[src/rtl/serial_pkg.sv]
// rtl/serial_pkg.sv - shared framing definitions for the serial transmit and receive sides
package serial_pkg;

  localparam int DEFAULT_BIT_LEN = 7;

  localparam logic START_BIT  = 1'b1;
  localparam logic STOP_BIT   = 1'b1;
  localparam logic IDLE_LEVEL = 1'b0;

  typedef enum logic [2:0] {
    ST_IDLE,
    ST_START,
    ST_DATA,
    ST_PARITY,
    ST_STOP,
    ST_GAP
  } tx_state_t;

  // Even parity over a zero-extended word; padding zeros do not change the XOR.
  function automatic logic even_parity(input logic [31:0] word);
    return ^word;
  endfunction

endpackage

[src/rtl/rr_arbiter.sv]
// rtl/rr_arbiter.sv - combinational round-robin search starting at a pointer
module rr_arbiter #(
  parameter int NUM_REQ = 4
) (
  input  logic [NUM_REQ-1:0]         req,
  input  logic [$clog2(NUM_REQ)-1:0] ptr,
  input  logic                       enable,
  output logic [NUM_REQ-1:0]         grant,
  output logic [$clog2(NUM_REQ)-1:0] grant_idx,
  output logic                       any_grant
);

  localparam int IDX_W = $clog2(NUM_REQ);

  function automatic int wrap_idx(input int p, input int k);
    int s;
    s = p + k;
    if (s >= NUM_REQ) s = s - NUM_REQ;
    return s;
  endfunction

  // Take the first set request at or above the pointer, wrapping past the top.
  always_comb begin
    grant     = '0;
    grant_idx = '0;
    any_grant = 1'b0;
    for (int k = 0; k < NUM_REQ; k++) begin
      if (enable && !any_grant && req[wrap_idx(int'(ptr), k)]) begin
        grant[wrap_idx(int'(ptr), k)] = 1'b1;
        grant_idx = IDX_W'(wrap_idx(int'(ptr), k));
        any_grant = 1'b1;
      end
    end
  end

endmodule

[src/rtl/serial_tx_arbiter.sv]
// rtl/serial_tx_arbiter.sv - round-robin shared serial transmitter with parity framing
module serial_tx_arbiter
  import serial_pkg::*;
#(
  parameter int BIT_LEN    = DEFAULT_BIT_LEN,
  parameter int NUM_REQ    = 4,
  parameter int GAP_CYCLES = 1
) (
  input  logic                         clk,
  input  logic                         rstn,
  input  logic [NUM_REQ-1:0]           req_valid,
  input  logic [NUM_REQ*BIT_LEN-1:0]   req_data,
  output logic [NUM_REQ-1:0]           req_ready,
  output logic                         channel_out,
  output logic                         busy,
  output logic [$clog2(NUM_REQ)-1:0]   grant_id,
  output logic                         frame_done
);

  localparam int IDX_W = $clog2(NUM_REQ);
  localparam int CNT_W = $clog2(BIT_LEN + 1);
  localparam int GAP_W = $clog2(GAP_CYCLES + 1);

  tx_state_t          state;
  logic [BIT_LEN-1:0] shreg;
  logic [BIT_LEN-1:0] sel_word;
  logic               parity_bit;
  logic [CNT_W-1:0]   bit_cnt;
  logic [GAP_W-1:0]   gap_cnt;
  logic [IDX_W-1:0]   ptr;
  logic [IDX_W-1:0]   arb_idx;
  logic [NUM_REQ-1:0] arb_grant;
  logic               arb_any;
  logic               arb_en;

  // Grants are only offered while idle; gating with rstn keeps req_ready low in reset.
  assign arb_en    = (state == ST_IDLE) && rstn;
  assign req_ready = arb_grant;

  rr_arbiter #(
    .NUM_REQ(NUM_REQ)
  ) u_arb (
    .req       (req_valid),
    .ptr       (ptr),
    .enable    (arb_en),
    .grant     (arb_grant),
    .grant_idx (arb_idx),
    .any_grant (arb_any)
  );

  // Mux the granted requester's word using the one-hot grant.
  always_comb begin
    sel_word = '0;
    for (int i = 0; i < NUM_REQ; i++) begin
      if (arb_grant[i]) sel_word = sel_word | req_data[i*BIT_LEN +: BIT_LEN];
    end
  end

  // Frame sequencer: all wire-facing outputs are registered here.
  always_ff @(posedge clk or negedge rstn) begin
    if (!rstn) begin
      state       <= ST_IDLE;
      shreg       <= '0;
      parity_bit  <= 1'b0;
      bit_cnt     <= '0;
      gap_cnt     <= '0;
      ptr         <= '0;
      grant_id    <= '0;
      channel_out <= IDLE_LEVEL;
      busy        <= 1'b0;
      frame_done  <= 1'b0;
    end else begin
      frame_done <= 1'b0;
      case (state)
        ST_IDLE: begin
          channel_out <= IDLE_LEVEL;
          if (arb_any) begin
            shreg       <= sel_word;
            parity_bit  <= even_parity(32'(sel_word));
            grant_id    <= arb_idx;
            ptr         <= (arb_idx == IDX_W'(NUM_REQ - 1)) ? '0 : arb_idx + IDX_W'(1);
            channel_out <= START_BIT;
            busy        <= 1'b1;
            state       <= ST_START;
          end
        end
        ST_START: begin
          channel_out <= shreg[0];
          shreg       <= shreg >> 1;
          bit_cnt     <= '0;
          state       <= ST_DATA;
        end
        ST_DATA: begin
          if (bit_cnt == CNT_W'(BIT_LEN - 1)) begin
            channel_out <= parity_bit;
            state       <= ST_PARITY;
          end else begin
            channel_out <= shreg[0];
            shreg       <= shreg >> 1;
            bit_cnt     <= bit_cnt + CNT_W'(1);
          end
        end
        ST_PARITY: begin
          channel_out <= STOP_BIT;
          frame_done  <= 1'b1;
          state       <= ST_STOP;
        end
        ST_STOP: begin
          channel_out <= IDLE_LEVEL;
          gap_cnt     <= '0;
          state       <= ST_GAP;
        end
        ST_GAP: begin
          channel_out <= IDLE_LEVEL;
          if (gap_cnt == GAP_W'(GAP_CYCLES - 1)) begin
            busy  <= 1'b0;
            state <= ST_IDLE;
          end else begin
            gap_cnt <= gap_cnt + GAP_W'(1);
          end
        end
        default: begin
          channel_out <= IDLE_LEVEL;
          busy        <= 1'b0;
          state       <= ST_IDLE;
        end
      endcase
    end
  end

endmodule

[config.mk]
export PLATFORM = ihp-sg13g2
export DESIGN_NAME = serial_tx_arbiter
export DESIGN_NICKNAME = d
export VERILOG_FILES = /design/src/rtl/serial_pkg.sv /design/src/rtl/rr_arbiter.sv /design/src/rtl/serial_tx_arbiter.sv
export SDC_FILE = /design/constraint.sdc
export NUM_CORES = 1
export LEC_CHECK = 0
export BUFFER_PORTS_ARGS = -buffer_cell sg13g2_buf_4
export CORE_MARGIN = 24
export CORE_UTILIZATION = 50
export DETAILED_ROUTE_END_ITERATION = 7
export PLACE_DENSITY_LB_ADDON = 0.05
export RECOVER_POWER = 25
export SLEW_MARGIN = 30
export SYNTH_ARGS = -nofsm -noshare
export SYNTH_HDL_FRONTEND = slang
export SYNTH_SLANG_ARGS = --single-unit
export TNS_END_PERCENT = 20
[constraint.sdc]
create_clock -name clk -period 2.09 [get_ports clk]
set_clock_uncertainty 0.15 [all_clocks]
set_input_delay 0.1045 -clock clk [delete_from_list [all_inputs] [get_ports clk]]
set_output_delay 0.1045 -clock clk [all_outputs]
set_load 0.005 [all_outputs]
==> results of run 1 <==
[kinds of logic (layout without fill, tap and decap cells)]
| logic type | Yosys count | after routing | synth area share |
|---|---|---|---|
| compound gates | 76 | 76 | 0.2699 |
| mux | 1 | 1 | 0.006224 |
| xor+xnor | 7 | 7 | 0.03485 |
| simple gates | 82 | 82 | 0.2533 |
| buf+inv | 32 | 90 | 0.08278 |
| flops | 21 | 21 | 0.3529 |
[worst min path at each step]
stage / from / endpoint / slack [ns] / cells past startpoint
floorplan: rstn / bit_cnt[0] / 0.05 / 0
global placement: grant_id[1] / grant_id[1] / 0.13 / 2
detailed placement: grant_id[1] / grant_id[1] / 0.13 / 2
CTS: req_data[20] / shreg[6] / 0.03 / 3
global route: req_data[23] / shreg[2] / 0.04 / 3
finish: req_data[20] / shreg[6] / 0.04 / 3
[synth_stat cells (2+ instances only)]
library cell / n
inv_1: 18
or2_1: 5
nor3_1: 5
nand3_1: 6
nor4_1: 5
dfrbpq_1: 21
a21oi_1: 21
and2_1: 6
a221oi_1: 10
and3_1: 3
o21ai_1: 27
nand2_1: 11
nand2b_1: 6
buf_1: 11
a21o_1: 4
buf_2: 2
nor2b_1: 10
a22oi_1: 13
nand4_1: 5
nor2_1: 16
xnor2_1: 7
[where the power goes]
| group | switching (uW) | internal, uW | total [uW] |
|---|---|---|---|
| sequential | 72.8 | 792 | 865 |
| combinational | 455 | 358 | 813 |
| clock | 94.7 | 92.5 | 187 |
[metrics by stage]
step,instances,power [uW],setup WS (ns)
2_1_floorplan,219,1467,0.3444
3_3_place_gp,269,1679,0.2429
3_5_place_dp,269,1688,0.2141
4_1_cts,277,1880,0.1937
5_1_grt,277,2006,0.02479
6_report,277,1865,0.1923
[layout make-up]
| class | instances | area share |
|---|---|---|
| clock buffers | 5 | 0.02001 |
| inverters | 18 | 0.02701 |
| multi-input cells | 166 | 0.4537 |
| flip-flops and latches | 21 | 0.2836 |
| clock inverters | 3 | 0.004502 |
| repair buffers | 64 | 0.2111 |
[cell usage in the layout (no fill, tap or decap), drive strengths merged]
| cell | instances |
|---|---|
| buf | 64 |
| o21ai | 27 |
| a21oi | 22 |
| inv | 21 |
| dfrbpq | 21 |
| nor2 | 17 |
| a22oi | 13 |
| nand2 | 12 |
| nor2b | 10 |
| a221oi | 10 |
| xnor2 | 7 |
| and2 | 6 |
| nand3 | 6 |
| nand2b | 6 |
| nor3 | 6 |
| or2 | 5 |
| nor4 | 5 |
| nand4 | 5 |
| dlygate4sd2 | 5 |
| a21o | 4 |
| and3 | 3 |
| nand3b | 1 |
| mux2 | 1 |
[registers in the layout, indices dropped and copies added (netlist names)]
name	cells
shreg	7
channel_out	1
state	3
ptr	2
parity_bit	1
bit_cnt	3
frame_done	1
busy	1
grant_id	2
[worst min-delay path, cell delays in order]
cell	delay (ns)
buf_4	0.06
a221oi_1	0.10
nand2_1	0.05
[per-layer routing]
metal / GRT usage / wire, um / up-vias / part of all wire
Metal1: - / - / 915 / -
Metal2: 0.1308 / 2730 / 783 / 0.41
Metal3: 0.1157 / 3621 / 57 / 0.54
Metal4: 0.001788 / 304 / 0 / 0.046
Metal5: 0 / 0 / - / 0
==> results.py, run 1 <==
metrics = {
    "logic_synthesis": {
        "ys_seq_area_frac": 0.3529,
        "ys_ff_latch": 21,
        "ys.flop_type": "dfrbpq_1",
        "ys_warn_count": 1,
        "syn_area_um2": 2916,
        "synth_area_per_cell_um2": 13.31,
        "synth_area_leader_cell": "dfrbpq_1",
        "synthDistinctLibCells": 28,
        "syn-num-nets": 253,
        "synth_cells": 219,
        "yosysTopAreaCellShare": 0.3529,
        "synth_area_leaders": "dfrbpq_1 (35%), o21ai_1 (8.4%), a21oi_1 (6.5%)",
    },
    "clock_network": {
        "cts_setup_buffers": 0,
        "htree_levels": 2,
        "cts_buffers": 5,
        "clk-insertion-delay-late_ns": 0.19,
        "root_buffer": "buf_4",
        "cts-resized-gates": 0,
        "cts_sinks": 21,
        "postCtsHoldBufs": 0,
        "cts_tree": "built",
        "clkSlewWorstSetupHoldPaths_ns": 0.05,
        "cts_max_path_buffers": 2,
    },
    "layout": {
        "area_growth_pct": 24.39,
        "antenna_cells": 0,
        "nets": 310,
        "final_core_utilization": 0.6617,
        "regArea_um2": 1029,
        "multi_input_area_um2": 1646,
        "fin_area_um2": 3627,
        "drive_above_1_share": 0.1697,
        "fillers": 294,
    },
    "critical_path": {
        "start_kind": "flip-flop",
        "r2r-end": "parity_bit",
        "reg2regPathDepth": 11,
        "critPathLaunch": "ptr[0]",
        "critPathRequiredTime_ns": 2.02,
        "crit_family": "simple AND/OR/NAND/NOR gates",
        "critPathSlowestCell": "dfrbpq_1",
        "reg2reg_slack_ns": 0.19,
        "crit_fanout": 7,
        "critical-path-max-stage-delay_ns": 0.23,
        "crit_top_cell": "xnor2_1",
        "path_depth": 11,
        "r2r-start": "ptr[0]",
        "crit_end": "parity_bit",
        "cp_data_arrival_time_ns": 1.83,
        "critPathKind": "reg -> reg",
        "crit_chain": "buf_1 -> buf_1 -> and2_1 -> a22oi_1 -> nand3_1 -> a22oi_1 -> nand4_1 -> xnor2_1 -> xnor2_1 -> xnor2_1 -> a21o_1",
        "path_buf_inv": 2,
        "worst_setup_path_end_kind": "flip-flop",
    },
    "die": {
        "core_area_um2": 5481,
        "tapCellCount": 0,
        "die_w_um": 124.4,
        "start_util": 0.5319,
        "row_count": 19,
        "die_y_um": 124.4,
        "die_area_um2": 15470,
        "io-pin-count": 43,
    },
    "run_status": {
        "run_status": "finished clean",
    },
    "placement": {
        "place.gp.congestion": 0.5751,
        "dp_hpwl_um": 5576,
        "port_buffers": 42,
        "postPlaceCellArea_um2": 3545,
    },
    "timing": {
        "finalHoldViolations": 0,
        "min_period_ns": 1.898,
        "max_slew_margin": 0.8767,
        "whs_ns": 0.03505,
        "finalMaxSlewViolations": 0,
        "final-setup-viol-count": 0,
        "drv_fanout": 0,
        "worst_slew_pin_slew_ns": 0.3091,
        "rsz0062_at_grt": "false",
        "finalCritPeriodShare": 0.9080,
        "final.setup.tns_ns": 0,
        "timing.fmax_mhz": 527.0,
    },
    "global_routing": {
        "first_global_vias": 1794,
        "grt_max_degree": 9,
        "antenna_found_initial": 0,
        "grt_pass1_wl_um": 10990,
        "track_usage": 0.06178,
        "grt-ovfl-total": 0,
    },
    "detailed_routing": {
        "drc_errors": 0,
        "wl_per_cell_um": 24.03,
        "vias_per_cell": 6.336,
        "first_pass_iters": 4,
        "ant_nets": 0,
        "drtIter0Drc": 142,
        "num_vias": 1755,
        "wl_um": 6656,
    },
    "power_and_ir_drop": {
        "pwr_density_cell_nw_per_um2": 514.2,
        "ir_drop_mv": 5.822,
        "power.leakage_uw": 0.1369,
    },
    "run": {
        "maxCapViolCount": 0,
    },
    "hold_path": {
        "holdCritPathClass": "in -> reg",
    },
}
No activity file was read; power rests on OpenSTA's default activity.
==> run 2: changes to the inputs <==
PLACE_DENSITY_LB_ADDON = 0.08   (was 0.05)
==> results.py, run 2 (synthesis results as in run 1) <==
metrics = {
    "critical_path": {
        "cp_data_arrival_time_ns": 1.91,
        "crit_end": "parity_bit",
        "critPathSlowestCell": "dlygate4sd3_1",
        "start_kind": "input port",
        "reg2reg_slack_ns": 0.15,
        "worst_setup_path_end_kind": "flip-flop",
        "critPathLaunch": "rstn",
        "critPathRequiredTime_ns": 2.02,
        "crit_fanout": 8,
        "reg2regPathDepth": 11,
        "critical-path-max-stage-delay_ns": 0.36,
        "critPathKind": "in -> reg",
        "r2r-end": "parity_bit",
        "r2r-start": "ptr[0]",
        "crit_chain": "dlygate4sd3_1 -> buf_4 -> nor2b_2 -> nand2_2 -> buf_1 -> nor4_1 -> a221oi_1 -> and2_1 -> a221oi_1 -> xnor2_1 -> xnor2_1 -> a21o_1",
    },
    "clock_network": {
        "clkSlewWorstSetupHoldPaths_ns": 0.05,
        "cts_setup_buffers": 0,
        "cts_max_path_buffers": 2,
        "clk-insertion-delay-late_ns": 0.19,
        "htree_levels": 2,
        "cts_tree": "built",
        "cts_buffers": 5,
        "cts_sinks": 21,
        "root_buffer": "buf_4",
    },
    "placement": {
        "place.gp.congestion": 0.5661,
        "postPlaceCellArea_um2": 3522,
        "pre_cts_ws_ns": 0.2064,
        "dp_hpwl_um": 5305,
        "port_buffers": 42,
    },
    "detailed_routing": {
        "dr_wl_metal4_um": 205,
        "wl_per_cell_um": 23.47,
        "vias_per_cell": 6.345,
        "wirelength_metal2_um": 2868,
        "wl_metal3_um": 3380,
        "drtIter0Drc": 140,
        "wl_um": 6454,
        "first_pass_iters": 4,
        "num_vias": 1745,
        "ant_nets": 0,
        "drc_errors": 0,
    },
    "die": {
        "die_y_um": 124.4,
        "die_area_um2": 15470,
        "tapCellCount": 0,
        "core_area_um2": 5481,
        "die_w_um": 124.4,
        "io-pin-count": 43,
        "start_util": 0.5319,
        "row_count": 19,
    },
    "timing": {
        "final-setup-viol-count": 0,
        "min_period_ns": 1.976,
        "finalHoldViolations": 0,
        "setup_ws_ns": 0.1139,
        "drv_fanout": 0,
        "worst_slew_pin_slew_ns": 0.2738,
        "timing.fmax_mhz": 506.0,
        "max_slew_margin": 0.8908,
        "finalCritPeriodShare": 0.9455,
        "finalMaxSlewViolations": 0,
    },
    "hold_path": {
        "holdCritPathClass": "in -> reg",
        "whs_path_depth": 4,
    },
    "layout": {
        "area_growth_pct": 25.14,
        "drive_above_1_share": 0.1818,
        "fin_area_um2": 3649,
        "largest_reg_flops": 7,
        "final_common_cell": "buf_4",
        "final_cell_mix": "buf_4 (42), o21ai_1 (27), a21oi_1 (21), inv_1 (21), dfrbpq_1 (21)",
        "final_core_utilization": 0.6657,
        "fillers": 284,
        "regMostFlops": "shreg",
        "nets": 308,
        "top_regs": "shreg: 7 flops, bit_cnt: 3 flops, state: 3 flops",
        "antenna_cells": 0,
    },
    "global_routing": {
        "track_usage": 0.05931,
        "first_global_vias": 1718,
        "grt_max_degree": 9,
        "grt-ovfl-total": 0,
        "antenna_found_initial": 0,
        "grt_pass1_wl_um": 10580,
    },
    "run_status": {
        "run_status": "finished clean",
    },
    "power_and_ir_drop": {
        "ir_drop_mv": 7.031,
        "pwr_density_cell_nw_per_um2": 507.5,
        "total_power_uw": 1852,
        "power.leakage_uw": 0.1382,
    },
    "run": {
        "maxCapViolCount": 0,
    },
}
run 2: layer usage:
layer   vias up  global-route usage  part of all wire
Metal2      787              0.1323              0.44
Metal1      911                   -                 -
Metal4        0                   0             0.032
Metal3       47              0.1073              0.52
Metal5        -                   0                 0
run 2: worst min path at each step:
stage,slack [ns],startpoint,endpoint
finish,0.04,req_data[27],shreg[6]
global route,0.04,req_data[27],shreg[6]
CTS,0.03,req_data[27],shreg[6]
detailed placement,0.14,busy,busy
global placement,0.14,grant_id[1],grant_id[1]
floorplan,0.05,rstn,bit_cnt[0]
run 2: final cells by class:
type | count | area (um^2) | share of cell area
multi-input cells | 166 | 1667 | 0.4570
flip-flops and latches | 21 | 1029 | 0.2819
repair buffers | 62 | 765.7 | 0.2098
inverters | 18 | 97.98 | 0.02685
clock buffers | 5 | 72.58 | 0.01989
clock inverters | 3 | 16.33 | 0.004475
run 2: report_power, final:
group | internal [uW] | switching (uW)
clock | 92.5 | 92.2
combinational | 353 | 449
sequential | 792 | 72.4
total | 1240 | 614
run 2: through the flow:
step	setup TNS, ns	instances	hold WS (ns)
floorplan	0	219	0.05151
global placement	0	266	0.1358
detailed placement	0	266	0.1420
CTS	0	275	0.03490
global route	-0.005720	275	0.04410
finish	0	275	0.03925
run 2: timing repair:
item,in CTS,in global routing
resized for setup,0,3
hold buffers,1,0
setup endpoints to repair,0,2
endpoints found under the hold margin,6,0
run 2: critical path, delay by kind of cell:
kind	cells	cell delay [ns]
xor gates and xnor gates	2	0.22
and+or+nand+nor	4	0.55
AOI/OAI and AO/OA	3	0.39
buffers and inverters	3	0.65
==> run 3: changes to the inputs <==
CORE_UTILIZATION = 55   (was 50)
==> results.py, run 3 (synthesis results as in run 1) <==
metrics = {
    "placement": {
        "port_buffers": 42,
        "dp_hpwl_um": 5341,
        "place.gp.congestion": 0.6140,
    },
    "critical_path": {
        "critPathSlowestCell": "dfrbpq_1",
        "crit_top_cell": "xnor2_1",
        "crit_fanout": 7,
        "cp_data_arrival_time_ns": 1.87,
        "worst_setup_path_end_kind": "flip-flop",
        "critical-path-max-stage-delay_ns": 0.23,
        "reg2reg_slack_ns": 0.15,
        "start_kind": "flip-flop",
        "critPathRequiredTime_ns": 2.02,
        "r2r-start": "ptr[1]",
        "crit_chain": "buf_1 -> buf_1 -> nor2_1 -> a22oi_1 -> nand3_1 -> a22oi_1 -> nand4_1 -> xnor2_1 -> xnor2_1 -> xnor2_1 -> a21o_1",
        "critPathLaunch": "ptr[1]",
        "critPathKind": "reg -> reg",
    },
    "die": {
        "die_y_um": 120.8,
        "core_area_um2": 4932,
        "start_util": 0.5912,
        "die_w_um": 120.8,
        "tapCellCount": 0,
        "row_count": 18,
        "io-pin-count": 43,
        "die_area_um2": 14600,
    },
    "clock_network": {
        "cts_sinks": 21,
        "clkSlewWorstSetupHoldPaths_ns": 0.05,
        "clk-insertion-delay-late_ns": 0.19,
        "cts_tree": "built",
        "cts_max_path_buffers": 2,
        "htree_levels": 2,
        "postCtsHoldBufs": 0,
        "cts-resized-gates": 0,
        "root_buffer": "buf_4",
        "cts_buffers": 5,
        "cts_setup_buffers": 0,
    },
    "timing": {
        "min_period_ns": 1.939,
        "finalCritPeriodShare": 0.9275,
        "finalHoldViolations": 0,
        "final.setup.tns_ns": 0,
        "max_slew_margin": 0.8794,
        "rsz0062_at_grt": "false",
        "timing.fmax_mhz": 515.8,
        "final-setup-viol-count": 0,
        "finalMaxSlewViolations": 0,
        "drv_fanout": 0,
        "worst_slew_pin_slew_ns": 0.3023,
    },
    "layout": {
        "regMostFlops": "shreg",
        "final_common_cell": "buf_4",
        "final_core_utilization": 0.7318,
        "nets": 308,
        "regArea_um2": 1029,
        "top_regs": "shreg: 7 flops, bit_cnt: 3 flops, state: 3 flops",
        "largest_reg_flops": 7,
        "final_cell_mix": "buf_4 (42), o21ai_1 (27)",
        "drive_above_1_share": 0.1673,
        "area_growth_pct": 23.77,
        "fillers": 233,
        "multi_input_area_um2": 1646,
        "antenna_cells": 0,
    },
    "power_and_ir_drop": {
        "ir_drop_mv": 7.934,
        "p_sw_uw": 619.5,
        "pwr_density_cell_nw_per_um2": 515.4,
        "pwr-share-clk": 0.099,
        "power_frac_comb": 0.436,
        "p_sw_frac": 0.3331,
        "power.leakage_uw": 0.1051,
        "power.internal_uw": 1240,
        "seq_power_share": 0.465,
    },
    "detailed_routing": {
        "drtIter0Drc": 171,
        "vias_per_cell": 6.520,
        "first_pass_iters": 4,
        "ant_nets": 0,
        "drc_errors": 0,
        "num_vias": 1793,
        "wl_per_cell_um": 23.53,
        "wl_um": 6471,
    },
    "global_routing": {
        "antenna_found_initial": 0,
        "grt-ovfl-total": 0,
        "track_usage": 0.06364,
        "grt_pass1_wl_um": 10370,
        "first_global_vias": 1746,
        "grt_max_degree": 9,
    },
    "hold_path": {
        "min_from": "req_data[23]",
        "holdCritPathClass": "in -> reg",
    },
    "run": {
        "maxCapViolCount": 0,
    },
    "run_status": {
        "run_status": "finished clean",
    },
}
## run 3: changes by cell type in the layout (fill, tap and decap cells not counted), sizes merged
cell         change
dlygate4sd3      -1
dlygate4sd2      -1
buf              +2
## run 3: through the flow
step	total power, uW	hold slack [ns]	worst slack [ns]	instances	area (um^2)
finish	1860	0.03285	0.1514	275	3609
global route	1986	0.03140	0.01611	275	3609
CTS	1869	0.03044	0.1609	275	3616
detailed placement	1681	0.1412	0.1801	267	3527
global placement	1668	0.1309	0.2003	267	3527
floorplan	1467	0.05151	0.3444	219	2916
## run 3: critical path, delay by kind of cell (launching register included)
kind / cells / cell delay (ns)
buffers and inverters: 2 / 0.30
flip-flops: 1 / 0.23
AND/OR/NAND/NOR: 3 / 0.44
AO/OA/AOI/OAI: 3 / 0.33
XOR/XNOR: 3 / 0.38
## run 3: worst paths after layout
path	end	depth (start not counted)
hold / removal	shreg[2]	3
setup reg to reg	parity_bit	11
setup / recovery	parity_bit	11
max in group asynchronous	grant_id[1]	3
min in group asynchronous	shreg[1]	2
hold reg to reg	busy	2
## run 3: per-layer routing
layer / wire (um) / up-vias / GRT usage / part of all wire
Metal2: 2695 / 810 / 0.1342 / 0.42
Metal5: 0 / - / 0 / 0
Metal4: 306 / 0 / 0.002285 / 0.047
Metal3: 3470 / 70 / 0.1194 / 0.54
Metal1: - / 913 / - / -
## run 3: cell type report
type,count,share of cell area
Sequential cell,21,0.2851
Inverter,18,0.02715
Clock inverter,3,0.004525
Multi-Input combinational cell,166,0.4560
Timing Repair Buffer,62,0.2071
Clock buffer,5,0.02011
## run 3: power by group through the flow
stage	logic, uW	clock network, uW	registers [uW]
2_1_floorplan	621	0	847
3_3_place_gp	798	0	870
3_5_place_dp	806	0	875
4_1_cts	811	189	869
5_1_grt	899	204	882
6_report	810	185	865
